File: src/rtl/tx_pri_queue_status_pkg.sv
`default_nettype none
// ============================================================================
//  Module      : tx_pri_queue_status_pkg
//  Description : Shared defaults and FSM encoding for the TX priority queue
//                status block.
//  Revision    : 1.0 - initial release
// ============================================================================
package tx_pri_queue_status_pkg;

  localparam int PORT_FIFO_PRI_NUM_DEF = 8;
  localparam int CNT_W_DEF             = 8;

  typedef enum logic [0:0] {
    ST_IDLE    = 1'b0,
    ST_SENDING = 1'b1
  } state_t;

endpackage
`default_nettype wire

File: src/rtl/tx_pri_queue_status_if.sv
`default_nettype none
// ============================================================================
//  Module      : tx_pri_queue_status_if
//  Description : Enqueue / scheduler handshake bundle for the TX queue status.
//  Revision    : 1.0 - initial release
// ============================================================================
interface tx_pri_queue_status_if
  import tx_pri_queue_status_pkg::*;
#(
  parameter int PORT_FIFO_PRI_NUM = PORT_FIFO_PRI_NUM_DEF,
  parameter int PRI_W             = $clog2(PORT_FIFO_PRI_NUM)
);

  logic                         i_enq_vld;
  logic [PRI_W-1:0]             i_enq_pri;
  logic [PORT_FIFO_PRI_NUM-1:0] i_fifo_pri_rd_en;
  logic                         i_tx_frame_done;
  logic [PORT_FIFO_PRI_NUM-1:0] o_tx_mac_forward_info;
  logic                         o_tx_mac_forward_info_vld;

  // master: fabric/scheduler/MAC side, slave: the status block
  modport master (
    output i_enq_vld, i_enq_pri, i_fifo_pri_rd_en, i_tx_frame_done,
    input  o_tx_mac_forward_info, o_tx_mac_forward_info_vld
  );

  modport slave (
    input  i_enq_vld, i_enq_pri, i_fifo_pri_rd_en, i_tx_frame_done,
    output o_tx_mac_forward_info, o_tx_mac_forward_info_vld
  );

endinterface
`default_nettype wire

File: src/rtl/tx_pri_queue_status_frame_cnt.sv
`default_nettype none
// ============================================================================
//  Module      : tx_pri_frame_cnt
//  Description : Saturating up/down frame counter for one priority FIFO.
//  Revision    : 1.0 - initial release
// ============================================================================
module tx_pri_frame_cnt
  import tx_pri_queue_status_pkg::*;
#(
  parameter int CNT_W = CNT_W_DEF
) (
  input  wire logic             i_clk,
  input  wire logic             i_rst,
  input  wire logic             i_inc,
  input  wire logic             i_dec,
  output logic [CNT_W-1:0]      o_cnt,
  output logic [CNT_W-1:0]      o_cnt_nxt,
  output logic                  o_overflow,
  output logic                  o_underflow
);

  localparam logic [CNT_W-1:0] c_max = {CNT_W{1'b1}};

  logic [CNT_W-1:0] r_cnt;
  logic [CNT_W-1:0] w_cnt_nxt;
  logic             w_overflow;
  logic             w_underflow;

  // inc and dec together net to zero, so neither can over/underflow
  assign w_overflow  = i_inc && !i_dec && (r_cnt == c_max);
  assign w_underflow = i_dec && !i_inc && (r_cnt == '0);

  always_comb begin
    w_cnt_nxt = r_cnt;
    if (i_inc && !i_dec && !w_overflow) begin
      w_cnt_nxt = r_cnt + 1'b1;
    end else if (i_dec && !i_inc && !w_underflow) begin
      w_cnt_nxt = r_cnt - 1'b1;
    end
  end

  always_ff @(posedge i_clk or posedge i_rst) begin
    if (i_rst) begin
      r_cnt <= '0;
    end else begin
      r_cnt <= w_cnt_nxt;
    end
  end

  assign o_cnt       = r_cnt;
  assign o_cnt_nxt   = w_cnt_nxt;
  assign o_overflow  = w_overflow;
  assign o_underflow = w_underflow;

endmodule
`default_nettype wire

File: src/rtl/tx_pri_queue_status.sv
`default_nettype none
// ============================================================================
//  Module      : tx_pri_queue_status
//  Description : Per-priority frame occupancy, empty-vector strobe generation
//                and read-grant checking for the TX QoS scheduler.
//  Revision    : 1.0 - initial release
// ============================================================================
module tx_pri_queue_status
  import tx_pri_queue_status_pkg::*;
#(
  parameter int PORT_FIFO_PRI_NUM = PORT_FIFO_PRI_NUM_DEF,
  parameter int PRI_W             = $clog2(PORT_FIFO_PRI_NUM),
  parameter int CNT_W             = CNT_W_DEF
) (
  input  wire logic                           i_clk,
  input  wire logic                           i_rst,
  tx_pri_queue_status_if.slave                bus,
  input  wire logic                           i_err_clr,
  output logic                                o_tx_busy,
  output logic [PORT_FIFO_PRI_NUM*CNT_W-1:0]  o_pri_cnt,
  output logic                                o_err_overflow,
  output logic                                o_err_underflow,
  output logic                                o_err_grant
);

  state_t r_state;
  state_t w_state_nxt;

  logic [CNT_W-1:0]             w_cnt     [PORT_FIFO_PRI_NUM];
  logic [CNT_W-1:0]             w_cnt_nxt [PORT_FIFO_PRI_NUM];
  logic [PORT_FIFO_PRI_NUM-1:0] w_inc;
  logic [PORT_FIFO_PRI_NUM-1:0] w_dec;
  logic [PORT_FIFO_PRI_NUM-1:0] w_cnt_ovf;
  logic [PORT_FIFO_PRI_NUM-1:0] w_cnt_unf;
  logic [PORT_FIFO_PRI_NUM-1:0] w_empty_cur;
  logic [PORT_FIFO_PRI_NUM-1:0] w_empty_nxt;
  logic [PORT_FIFO_PRI_NUM-1:0] w_rd_en;

  logic w_any_grant;
  logic w_sel_nonzero;
  logic w_err_grant_set;
  logic w_err_unf_set;
  logic w_err_ovf_set;

  logic [PORT_FIFO_PRI_NUM-1:0] r_info;
  logic                         r_info_vld;
  logic                         r_boot;
  logic                         r_err_overflow;
  logic                         r_err_underflow;
  logic                         r_err_grant;

  assign w_rd_en = bus.i_fifo_pri_rd_en;

  generate
    for (genvar p = 0; p < PORT_FIFO_PRI_NUM; p++) begin : g_pri
      assign w_inc[p] = bus.i_enq_vld && (bus.i_enq_pri == PRI_W'(p));

      tx_pri_frame_cnt #(
        .CNT_W (CNT_W)
      ) u_cnt (
        .i_clk       (i_clk),
        .i_rst       (i_rst),
        .i_inc       (w_inc[p]),
        .i_dec       (w_dec[p]),
        .o_cnt       (w_cnt[p]),
        .o_cnt_nxt   (w_cnt_nxt[p]),
        .o_overflow  (w_cnt_ovf[p]),
        .o_underflow (w_cnt_unf[p])
      );

      assign w_empty_cur[p]              = (w_cnt[p] == '0);
      assign w_empty_nxt[p]              = (w_cnt_nxt[p] == '0);
      assign o_pri_cnt[p*CNT_W +: CNT_W] = w_cnt[p];
    end
  endgenerate

  assign w_any_grant   = |w_rd_en;
  assign w_sel_nonzero = |(w_rd_en & ~w_empty_cur);
  assign w_err_ovf_set = |w_cnt_ovf;

  always_comb begin
    w_state_nxt     = r_state;
    w_dec           = '0;
    w_err_grant_set = 1'b0;
    w_err_unf_set   = |w_cnt_unf;
    case (r_state)
      ST_IDLE: begin
        if (w_any_grant) begin
          if (!$onehot(w_rd_en)) begin
            w_err_grant_set = 1'b1;
          end else if (!w_sel_nonzero) begin
            w_err_unf_set = 1'b1;
          end else begin
            w_dec       = w_rd_en;
            w_state_nxt = ST_SENDING;
          end
        end
      end
      ST_SENDING: begin
        if (w_any_grant) begin
          w_err_grant_set = 1'b1;
        end
        if (bus.i_tx_frame_done) begin
          w_state_nxt = ST_IDLE;
        end
      end
      default: w_state_nxt = ST_IDLE;
    endcase
  end

  always_ff @(posedge i_clk or posedge i_rst) begin
    if (i_rst) begin
      r_state <= ST_IDLE;
    end else begin
      r_state <= w_state_nxt;
    end
  end

  // The published empty vector only moves while the scheduler may act on it;
  // changes made during SENDING are released together with the return strobe.
  always_ff @(posedge i_clk or posedge i_rst) begin
    if (i_rst) begin
      r_info     <= '1;
      r_info_vld <= 1'b0;
      r_boot     <= 1'b1;
    end else begin
      r_boot     <= 1'b0;
      r_info_vld <= (w_state_nxt == ST_IDLE) &&
                    (r_boot || (w_empty_nxt != r_info) || (r_state == ST_SENDING));
      if (w_state_nxt == ST_IDLE) begin
        r_info <= w_empty_nxt;
      end
    end
  end

  // a fresh error event wins over a coincident clear
  always_ff @(posedge i_clk or posedge i_rst) begin
    if (i_rst) begin
      r_err_overflow  <= 1'b0;
      r_err_underflow <= 1'b0;
      r_err_grant     <= 1'b0;
    end else begin
      r_err_overflow  <= w_err_ovf_set   || (r_err_overflow  && !i_err_clr);
      r_err_underflow <= w_err_unf_set   || (r_err_underflow && !i_err_clr);
      r_err_grant     <= w_err_grant_set || (r_err_grant     && !i_err_clr);
    end
  end

  assign bus.o_tx_mac_forward_info     = r_info;
  assign bus.o_tx_mac_forward_info_vld = r_info_vld;
  assign o_tx_busy                     = (r_state == ST_SENDING);
  assign o_err_overflow                = r_err_overflow;
  assign o_err_underflow               = r_err_underflow;
  assign o_err_grant                   = r_err_grant;

endmodule
`default_nettype wire
File: src/flat_wrapper.sv
// flat-port wrapper written by rule: the top's interface ports become plain ports
module tx_pri_queue_status_flat import tx_pri_queue_status_pkg::*;
#(
  parameter int PORT_FIFO_PRI_NUM = PORT_FIFO_PRI_NUM_DEF,
  parameter int PRI_W             = $clog2(PORT_FIFO_PRI_NUM),
  parameter int CNT_W             = CNT_W_DEF
)
  (i_clk, i_rst, i_err_clr, o_tx_busy, o_pri_cnt, o_err_overflow, o_err_underflow, o_err_grant, bus_i_enq_vld, bus_i_enq_pri, bus_i_fifo_pri_rd_en, bus_i_tx_frame_done, bus_o_tx_mac_forward_info, bus_o_tx_mac_forward_info_vld);
  tx_pri_queue_status_if #(.PORT_FIFO_PRI_NUM(PORT_FIFO_PRI_NUM), .PRI_W(PRI_W)) bus_i ();
  input  wire logic i_clk;
  input  wire logic i_rst;
  input  wire logic i_err_clr;
  output logic o_tx_busy;
  output logic [PORT_FIFO_PRI_NUM*CNT_W-1:0] o_pri_cnt;
  output logic o_err_overflow;
  output logic o_err_underflow;
  output logic o_err_grant;
  input wire logic [$bits(bus_i.i_enq_vld)-1:0] bus_i_enq_vld;
  input wire logic [$bits(bus_i.i_enq_pri)-1:0] bus_i_enq_pri;
  input wire logic [$bits(bus_i.i_fifo_pri_rd_en)-1:0] bus_i_fifo_pri_rd_en;
  input wire logic [$bits(bus_i.i_tx_frame_done)-1:0] bus_i_tx_frame_done;
  output wire logic [$bits(bus_i.o_tx_mac_forward_info)-1:0] bus_o_tx_mac_forward_info;
  output wire logic [$bits(bus_i.o_tx_mac_forward_info_vld)-1:0] bus_o_tx_mac_forward_info_vld;
  assign bus_i.i_enq_vld = bus_i_enq_vld;
  assign bus_i.i_enq_pri = bus_i_enq_pri;
  assign bus_i.i_fifo_pri_rd_en = bus_i_fifo_pri_rd_en;
  assign bus_i.i_tx_frame_done = bus_i_tx_frame_done;
  assign bus_o_tx_mac_forward_info = bus_i.o_tx_mac_forward_info;
  assign bus_o_tx_mac_forward_info_vld = bus_i.o_tx_mac_forward_info_vld;
  tx_pri_queue_status #(.PORT_FIFO_PRI_NUM(PORT_FIFO_PRI_NUM), .PRI_W(PRI_W), .CNT_W(CNT_W)) u_core (.i_clk(i_clk), .i_rst(i_rst), .bus(bus_i), .i_err_clr(i_err_clr), .o_tx_busy(o_tx_busy), .o_pri_cnt(o_pri_cnt), .o_err_overflow(o_err_overflow), .o_err_underflow(o_err_underflow), .o_err_grant(o_err_grant));
endmodule
File: config.mk
export PLATFORM = ihp-sg13g2
export DESIGN_NAME = tx_pri_queue_status_flat
export DESIGN_NICKNAME = d
export VERILOG_FILES = /design/src/rtl/tx_pri_queue_status_pkg.sv /design/src/rtl/tx_pri_queue_status_if.sv /design/src/rtl/tx_pri_queue_status_frame_cnt.sv /design/src/rtl/tx_pri_queue_status.sv /design/src/flat_wrapper.sv
export SDC_FILE = /design/constraint.sdc
export NUM_CORES = 1
export LEC_CHECK = 0
export ABC_AREA = 1
export BUFFER_PORTS_ARGS = -buffer_cell sg13g2_buf_2
export CORE_AREA = 18 18 162 165
export CTS_BUF_LIST = sg13g2_buf_8
export DETAILED_ROUTE_END_ITERATION = 7
export DIE_AREA = 0 0 180 183
export PLACE_DENSITY = 0.82
export SETUP_SLACK_MARGIN = 0.2
export SLEW_MARGIN = 5
export SYNTH_ARGS = -nofsm -noshare
export SYNTH_HDL_FRONTEND = slang
export SYNTH_HIERARCHICAL = 1
export SYNTH_SLANG_ARGS = --single-unit
export TNS_END_PERCENT = 1
File: constraint.sdc
create_clock -name i_clk -period 2.5 [get_ports i_clk]
set_input_delay 0.25 -clock i_clk [delete_from_list [all_inputs] [get_ports i_clk]]
set_output_delay 0.25 -clock i_clk [all_outputs]
set_load 0.02 [all_outputs]
# --- After elaboration in Yosys (flattened, before gate mapping) ---
# Cells that the tools add are included.
totals:
  reg_bits: 78
op_classes:
  addsub: 23
  n_eq_ne: 17
  muxes: 33
  bitwise_logic: 4
  reduce_logical: 119
ops:
  columns: ["op", "n"]
  rows:
  - ["8-bit two-way mux", 20]
  - ["8-bit zero test", 16]
  - ["8-bit by 1-bit adder with 8-bit output, second input constant", 8]
  - ["8-bit equality test, second input constant", 8]
  - ["8-bit by 1-bit subtractor with 8-bit output, second input constant", 8]
  - ["1-bit logical AND", 60]
  - ["1-bit zero test", 33]
  - ["8-bit OR reduction", 4]
  - ["4-bit adder", 3]
  - ["3-bit equality test, second input constant", 4]
  - ["1-bit two-way mux", 11]
  - ["1-bit by 1-bit adder with 2-bit output", 4]
  - ["8-bit AND", 1]
  - ["8-bit != test", 1]
  - ["8-bit inverter", 1]
  - ["3-bit by 2-bit equality test with 1-bit output, second input constant", 2]
  - ["1-bit logical OR", 5]
  - ["4-bit by 1-bit equality test with 1-bit output, second input constant", 1]
  - ["1-bit one-hot mux with 2 select lines", 2]
  - ["3-bit by 1-bit equality test with 1-bit output, second input constant", 1]
  - ["3-bit zero test", 1]
  - ["1-bit inverter", 2]

# --- Depth between registers and ports, before layout ---
# Gate-level depths: netlist of the first run.
depth:
  ltp_word: 19
  mapped_depth: 29
  mapped_depth_nobuf: 27

# --- Hierarchy ---
# The synthesis of the first run kept the hierarchy.
by_module_without_submodules:
  columns: ["module", "n_inst", "cells_per_inst", "area_each_um2"]
  rows:
  - ["tx_pri_frame_cnt", 8, 76, 952.6]
  - ["tx_pri_queue_status", 1, 211, 2382.3]

# --- Least setup slack after synthesis of the first run ---
# OpenSTA, ideal clock, no wires.
synth_timing:
  path_kind: "input to register"
  start: "in bus_i_fifo_pri_rd_en[1]"
  end: "reg u_core.r_info_vld (netlist: u_core/bus.o_tx_mac_forward_info_vld)"
  arrival_time_ns: 2.254
  slack_ns: 0.125
  path_stages: 25
  path_buffers: 2
  cell_sequence: "inv_2 > nand2_2 > nand3_1 > nor2b_1 > nand2_1 > nor2_2 > nor2b_2 > nand3_1 > buf_4 > buf_4 > nor2_1 > nand2_1 > nor3_1 > inv_1 > nand2_1 > nand2_1 > nand2_1 > nand2_1 > nor4_1 > nor2b_1 > nor2_1 > nor3_1 > nand3_1 > nor3_1 > nor2_1"
synth_lines:
  columns: ["element", "line", "source"]
  rows:
  - ["start: declaration", "flat_wrapper.sv:20", "input wire logic [$bits(bus_i.i_fifo_pri_rd_en)-1:0] bus_i_fifo_pri_rd_en;"]
  - ["end signal: assignment", "tx_pri_queue_status.sv:128", "r_info_vld <= (w_state_nxt == ST_IDLE) &&"]
  - ["end: declaration", "tx_pri_queue_status.sv:46", "logic r_info_vld;"]

# --- Worst setup path in the final report of the first run ---
layout_timing:
  start: "in bus_i_fifo_pri_rd_en[1]"
  end: "reg u_core.r_err_grant (netlist: u_core/o_err_grant)"
layout_between:
  elab_chain_len: 8
  word_cells_on_any_way: 10
layout_rtl:
  columns: ["element", "line", "source"]
  rows:
  - ["1-bit by 1-bit adder with 2-bit output (not written as such)", "tx_pri_queue_status.sv:89", "if (!$onehot(w_rd_en)) begin"]
  - ["4-bit adder (not written as such) (2 in a row)", "tx_pri_queue_status.sv:89", null]
  - ["4-bit by 1-bit equality test with 1-bit output", "tx_pri_queue_status.sv:89", null]
  - ["1-bit two-way mux", "tx_pri_queue_status.sv:89", null]
  - ["1-bit two-way mux", "tx_pri_queue_status.sv:88", "if (w_any_grant) begin"]
  - ["1-bit one-hot mux with 2 select lines *", "tx_pri_queue_status.sv:86", "case (r_state)"]
  - ["1-bit logical OR *", "tx_pri_queue_status.sv:145", "r_err_grant <= w_err_grant_set || (r_err_grant && !i_err_clr);"]
  - ["end signal: assignment", "tx_pri_queue_status.sv:145", null]
  - ["end: declaration", "tx_pri_queue_status.sv:50", "logic r_err_grant;"]
# Every way passes the cells marked *; elsewhere a longest branch is shown, timed or not.
# A chain may end at the register's enable or synchronous reset.

==> flow_summary_export.csv, run 1 <==
group,metric,value,unit
status,status,"finished, violations left",
status,violations,"fanout limit, setup timing",
synthesis,synth_seq_area_share,38.2,%
worst_setup_path,cp.required,2600,ps
floorplan,die-width,180,um
worst_setup_path,r2r-end,"u_core/o_err_overflow",
timing,min_period,2930,ps
final_layout,nFillCells,1051,
final_layout,layout_commonest_cell,"buf_1",
route,drt_iter0_drc,559,
placement,dp_slack,-276,ps
global_route,antenna_found_initial,0,
worst_setup_path,crit_slowest_cell,"nand3_1",
timing,post-route-period-util,117,%
route,wl_per_cell,22.0,um
timing,relSlewSlack,86.9,%
worst_setup_path,reg2reg_slack,-400,ps
placement,port_buffers,92,
synthesis,synth_top_area_cell,"dfrbpq_1",
final_layout,synthToLayoutAreaGrowth,37.3,%
worst_setup_path,critPathCapture,"u_core/o_err_grant",
synthesis,netlist_instances,819,
power,pwr_density_cell,373,mW/mm^2
final_layout,stdcell_area,0.0137,sq mm
worst_setup_path,path_common_cell,"buf_1",
synthesis,mappedNetlistArea,0.0100,sq mm
route,drt-total-wl,26300,um
cts,cts_tree,"done",
worst_setup_path,max_stage_delay,190,ps
timing,final.setup.worst_slack,-428,ps
power,swShare,33.9,%
power,p_sw,1.73,mW
power,pwr-share-clk,16.1,%
timing,setup_viol,9,
floorplan,start_util,48.5,%
power,peakVddDrop,9620,uV
power,combPwrFrac,39.4,%
worst_setup_path,reg2reg_depth,34,
floorplan,die_area,0.0329,sq mm
route,antenna_left,0,
cts,cts_buffers,17,
synthesis,ys_seq_elements,78,
global_route,overflow,0,
worst_setup_path,end_kind,"register",
power,internal_power,3.38,mW
route,route.detailed.drc,0,
final_layout,nets,1210,
route,dr_wl_metal3,9960,um
global_route,grt_max_degree,17,
timing,finalHoldViolCount,0,
synthesis,synth.distinct_cells,27,
global_route,grt_pass1_wl,39600,um
route,vias,6897,
floorplan,ioPinCount,93,
synthesis,synth_warnings,12,
cts,clockBufferDepth,2,
placement,post_dp_cell_area,0.0122,sq mm
placement,place_congestion,0.506,
power,p_leak,511,nW
cts,cts-hold-fix-buffers,0,
final_layout,mostFrequentLayoutCells,"231 x buf_1, 201 x nand2_1, 116 x buf_2",
final_layout,insertedDiodeCount,0,
timing,worstMarginPinSlew,329,ps
worst_setup_path,worstPathArrival,3020,ps
synthesis,synth.top_cell.area_share,38.2,%
power,pwr-share-seq,44.6,%
synthesis,synth_nets,835,
cts,clkTransAtPathRegs,30,ps
final_layout,multi_input_area,0.00574,sq mm
route,via_per_inst,5.78,
worst_setup_path,critPathKind,"primary input to register",
worst_setup_path,crit_start,"bus_i_fifo_pri_rd_en[1]",
floorplan,nWellTaps,0,
timing,drv_fanout,1,
cts,clock_latency,230,ps
route,wl_metal4,2510,um
cts,h-tree-depth,4,
placement,dp_hpwl,18800,um
timing,fmax,342,MHz
worst_hold_path,hp-class,"primary input to register",
timing,rsz0062_at_grt,"yes",
route,first_pass_iters,5,
cts,ctsRootBufferMaster,"buf_8",
global_route,grt_usage,10.2,%
timing,finalMaxSlewViolations,0,
worst_setup_path,cp_max_fo,4,
final_layout,seq_area,0.00382,sq mm
synthesis,synthTopCellsByArea,"dfrbpq_1 38%, nand2_1 16%, nor2_1 6.8%",
floorplan,fp.dieH,183,um
run,max_cap_violations,0,
synthesis,avgSynthCellArea,12.2,sq um
floorplan,row_count,38,
route,wl_metal2,13800,um
worst_setup_path,crit_path_start_kind,"primary input",
worst_setup_path,rr_startpoint,"u_core/o_tx_busy",
global_route,grt_pass1_vias,6326,
timing,fin_skew,7.35,ps
floorplan,core,0.0206,sq mm
cts,cts.sinks,78,
final_layout,drive_gt1_share,22.1,%
per-layer routing:
metal   GRT usage [%]  vias to the layer above  part of all wire [%]
Metal1              -                     3437                     -
Metal2           26.4                     3092                    52
Metal3           14.6                      358                    38
Metal4           1.58                       10                   9.5
Metal5              0                        -                  0.21
synthesized netlist by cell type:
| cell type | n |
|---|---|
| or4_1 | 5 |
| nor4_1 | 31 |
| inv_2 | 9 |
| xor2_1 | 8 |
| nor3_2 | 8 |
| or2_1 | 1 |
| nor2_1 | 94 |
| o21ai_1 | 35 |
| a21oi_1 | 19 |
| nor2b_2 | 10 |
| inv_1 | 109 |
| nor2_2 | 9 |
| dfrbpq_1 | 78 |
| and3_1 | 1 |
| nor2b_1 | 14 |
| inv_4 | 9 |
| buf_4 | 2 |
| nand3_1 | 65 |
| nand2_2 | 19 |
| tiehi | 1 |
| nand2b_1 | 12 |
| nand2_1 | 218 |
| nand4_1 | 14 |
| a22oi_1 | 1 |
| buf_2 | 1 |
| xnor2_1 | 20 |
| nor3_1 | 26 |
flip-flops by register name (all words and copies together) (netlist names):
signal,cells
u_core/o_err_underflow,1
u_core/g_pri.u_cnt/o_cnt,64
u_core/o_err_overflow,1
u_core/o_tx_busy,1
u_core/r_boot,1
u_core/o_err_grant,1
u_core/bus.o_tx_mac_forward_info_vld,1
u_core/bus.o_tx_mac_forward_info,8
power groups by stage:
stage	clock network, mW	registers [mW]	logic [mW]
6_report	0.822	2.28	2.02
5_1_grt	0.875	2.30	2.22
4_1_cts	0.828	2.28	1.93
3_5_place_dp	0	2.28	1.89
3_3_place_gp	0	2.27	1.86
2_1_floorplan	0	2.63	0.788
cell type report:
class                   count  area share (%)
inverters                 127            5.56
clock buffers              17            2.92
repair buffers            359            21.8
flip-flops and latches     78            27.8
multi-input cells         610            41.8
tie cells                   1          0.0528
clock inverters             2          0.0793
kinds of logic after synthesis:
family                    count (synthesis)  share of synthesized area [%]
buffers and inverters                   130                           7.94
DFF                                      78                           38.2
other                                     1                         0.0726
xor gates and xnor gates                 28                           4.06
AOI/OAI and AO/OA                        55                           5.01
and+or+nand+nor                         527                           44.7
how the worst min path moves through the flow:
stage                                   startpoint                             endpoint  slack [ps]  cells after the start
3_5_place_dp   u_core/bus.o_tx_mac_forward_info[7]  u_core/bus.o_tx_mac_forward_info[7]         280                      2
2_1_floorplan  u_core/bus.o_tx_mac_forward_info[4]  u_core/bus.o_tx_mac_forward_info[4]         270                      2
6_report                                 i_err_clr                   u_core/o_err_grant         200                      2
5_1_grt                                  i_err_clr                   u_core/o_err_grant         190                      2
3_3_place_gp   u_core/bus.o_tx_mac_forward_info[4]  u_core/bus.o_tx_mac_forward_info[4]         280                      2
4_1_cts                                  i_err_clr                   u_core/o_err_grant         190                      2
worst max-delay path, delay by kind of cell:
| kind | cells | cell delay (ps) |
|---|---|---|
| and+or+nand+nor | 7 | 570 |
| AOI/OAI and AO/OA | 2 | 100 |
| buffers and inverters | 28 | 2080 |
per-stage QoR:
step                      hold WS [ps]  util (%)  total power, mW  std cells  TNS [ps]
after floorplan                    266         -             3.42        819         0
after global placement             277      59.4             4.12       1089      -157
after detailed placement           281      59.4             4.17       1089      -472
after CTS                          188      64.9             5.04       1184         0
after global routing               192      66.6             5.39       1194     -3230
final                              205      66.6             5.12       1194     -1710
repair_timing:
| action | 4_1_cts | 5_1_grt |
|---|---|---|
| endpoints found under the hold margin | 0 | 0 |
| endpoints found under the setup margin | 9 | 12 |
| resized for setup | 25 | 54 |
| gates cloned | 0 | 0 |
| setup buffers | 76 | 10 |
| pin swaps | 20 | 15 |
Note: power is estimated with default switching activity, not from simulation.
==> inputs of run 2 (changes only) <==
CORE_AREA = 18 18 224 227   (was 18 18 162 165)
DIE_AREA = 0 0 242 245   (was 0 0 180 183)
PLACE_DENSITY = 0.5   (was 0.82)
==> flow_summary_export.csv, run 2 (synthesized netlist as in run 1, its figures left out) <==
group,metric,value,unit
cts,clockBufferDepth,2,
power,pwr-share-clk,16.3,%
placement,place_congestion,0.482,
timing,fmax,365,MHz
floorplan,die-width,242,um
power,p_leak,1870,nW
worst_setup_path,path_common_cell,"buf_1",
floorplan,die_area,0.0593,sq mm
power,swShare,33.9,%
placement,dp_slack,-241,ps
cts,h-tree-depth,4,
global_route,antenna_found_initial,0,
global_route,grt_pass1_wl,41000,um
floorplan,core,0.0427,sq mm
power,p_sw,1.75,mW
timing,finalHoldViolCount,0,
cts,cts_tree,"done",
worst_setup_path,cp_max_fo,2,
route,vias,6199,
final_layout,nets,1195,
worst_setup_path,crit_slowest_cell,"dfrbpq_1",
worst_setup_path,crit_path_start_kind,"register",
timing,drv_fanout,1,
worst_setup_path,critPathKind,"register to register",
worst_setup_path,cp.required,2600,ps
cts,cts-hold-fix-buffers,0,
floorplan,ioPinCount,93,
cts,ctsRootBufferMaster,"buf_8",
floorplan,nWellTaps,0,
floorplan,start_util,23.4,%
floorplan,row_count,55,
placement,dp_hpwl,21700,um
power,internal_power,3.41,mW
power,combPwrFrac,39.4,%
timing,whs,194,ps
cts,clkTransAtPathRegs,30,ps
run,max_cap_violations,0,
status,violations,"fanout limit, setup timing",
final_layout,synthToLayoutAreaGrowth,35.0,%
timing,final.setup.worst_slack,-239,ps
global_route,grt_usage,6.04,%
global_route,overflow,0,
timing,finalMaxSlewViolations,0,
final_layout,final_cells,1179,
power,power,5.16,mW
status,status,"finished, violations left",
timing,relSlewSlack,87.8,%
timing,setup_viol,3,
placement,port_buffers,92,
final_layout,layout_commonest_cell,"buf_1",
final_layout,insertedDiodeCount,0,
timing,rsz0062_at_grt,"yes",
worst_setup_path,reg2reg_slack,-240,ps
final_layout,mostFrequentLayoutCells,"231 x buf_1, 205 x nand2_1, 110 x inv_1",
placement,dp_cells,1111,
route,drt-total-wl,26700,um
global_route,grt_pass1_vias,6201,
cts,clock_latency,230,ps
floorplan,fp.dieH,245,um
final_layout,utilization,31.6,%
cts,cts.sinks,78,
route,via_per_inst,5.26,
route,route.detailed.drc,0,
route,first_pass_iters,5,
timing,fin_skew,4.03,ps
timing,min_period,2740,ps
final_layout,largest_reg_flops,64,
final_layout,nFillCells,2961,
final_layout,stdcell_area,0.0135,sq mm
power,pwr_density_cell,382,mW/mm^2
timing,post-route-period-util,110,%
cts,cts_buffers,17,
worst_setup_path,worstPathArrival,2840,ps
worst_hold_path,hp-class,"primary input to register",
worst_setup_path,end_kind,"register",
timing,worstMarginPinSlew,305,ps
timing,setup-tns-final,-393,ps
worst_setup_path,max_stage_delay,180,ps
worst_hold_path,hp-start,"i_err_clr",
route,wl_per_cell,22.7,um
power,pwr-share-seq,44.3,%
route,drt_iter0_drc,316,
placement,post_dp_cell_area,0.0124,sq mm
global_route,grt_max_degree,17,
worst_setup_path,crit_start,"u_core/g_pri[0].u_cnt/o_cnt[5]",
final_layout,drive_gt1_share,21.2,%
worst_setup_path,rr_startpoint,"u_core/g_pri[0].u_cnt/o_cnt[5]",
power,peakVddDrop,11000,uV
route,antenna_left,0,
[run 2: changes by cell type in the layout (fill, tap and decap cells not counted), moves of 4 or more]
| cell | change |
|---|---|
| buf_2 | -10 |
| buf_8 | -6 |
| nor2_1 | -6 |
| nor2_2 | +6 |
| nand2_1 | +4 |
| nand2_2 | -4 |
[run 2: what timing repair did]
| item | 4_1_cts | 5_1_grt |
|---|---|---|
| resized for setup | 34 | 21 |
| hold endpoints to repair | 0 | 0 |
| endpoints found under the setup margin | 9 | 11 |
| pin swaps | 27 | 13 |
| setup buffers | 49 | 0 |
[run 2: layout make-up]
class | count | area (sq um) | area share [%]
tie cells | 1 | 7.26 | 0.0537
clock inverters | 2 | 10.9 | 0.0806
clock buffers | 17 | 401 | 2.97
multi-input cells | 610 | 5730 | 42.4
flip-flops and latches | 78 | 3820 | 28.3
repair buffers | 344 | 2780 | 20.6
inverters | 127 | 758 | 5.61
[run 2: critical path, delay by kind of cell (launching register included)]
family / cells / cell delay (ps)
buf+inv: 27 / 1780
simple gates: 6 / 540
flops: 1 / 180
compound gates: 1 / 90
[run 2: path summary, 6_finish.rpt]
kind,to,cells after the start
max,u_core/o_err_underflow,34
min,u_core/o_err_grant,2
max reg2reg,u_core/o_err_underflow,34
min reg2reg,u_core/bus.o_tx_mac_forward_info[4],2
max in group asynchronous,u_core/g_pri[1].u_cnt/o_cnt[2],3
min in group asynchronous,u_core/bus.o_tx_mac_forward_info[6],2
[run 2: routing by layer]
metal   vias to the layer above  track usage [%]  routed length [um]
Metal5                        -                0                   0
Metal4                        0            0.167                 652
Metal3                       96             9.36               11200
Metal2                     2706             15.2               14900
Metal1                     3397                -                   -
[run 2: power by group through the flow]
stage	Clock (mW)	Sequential [mW]	Combinational, mW
2_1_floorplan	0	2.63	0.788
3_3_place_gp	0	2.28	1.94
3_5_place_dp	0	2.28	1.95
4_1_cts	0.866	2.29	2.04
5_1_grt	0.912	2.31	2.27
6_report	0.840	2.29	2.03
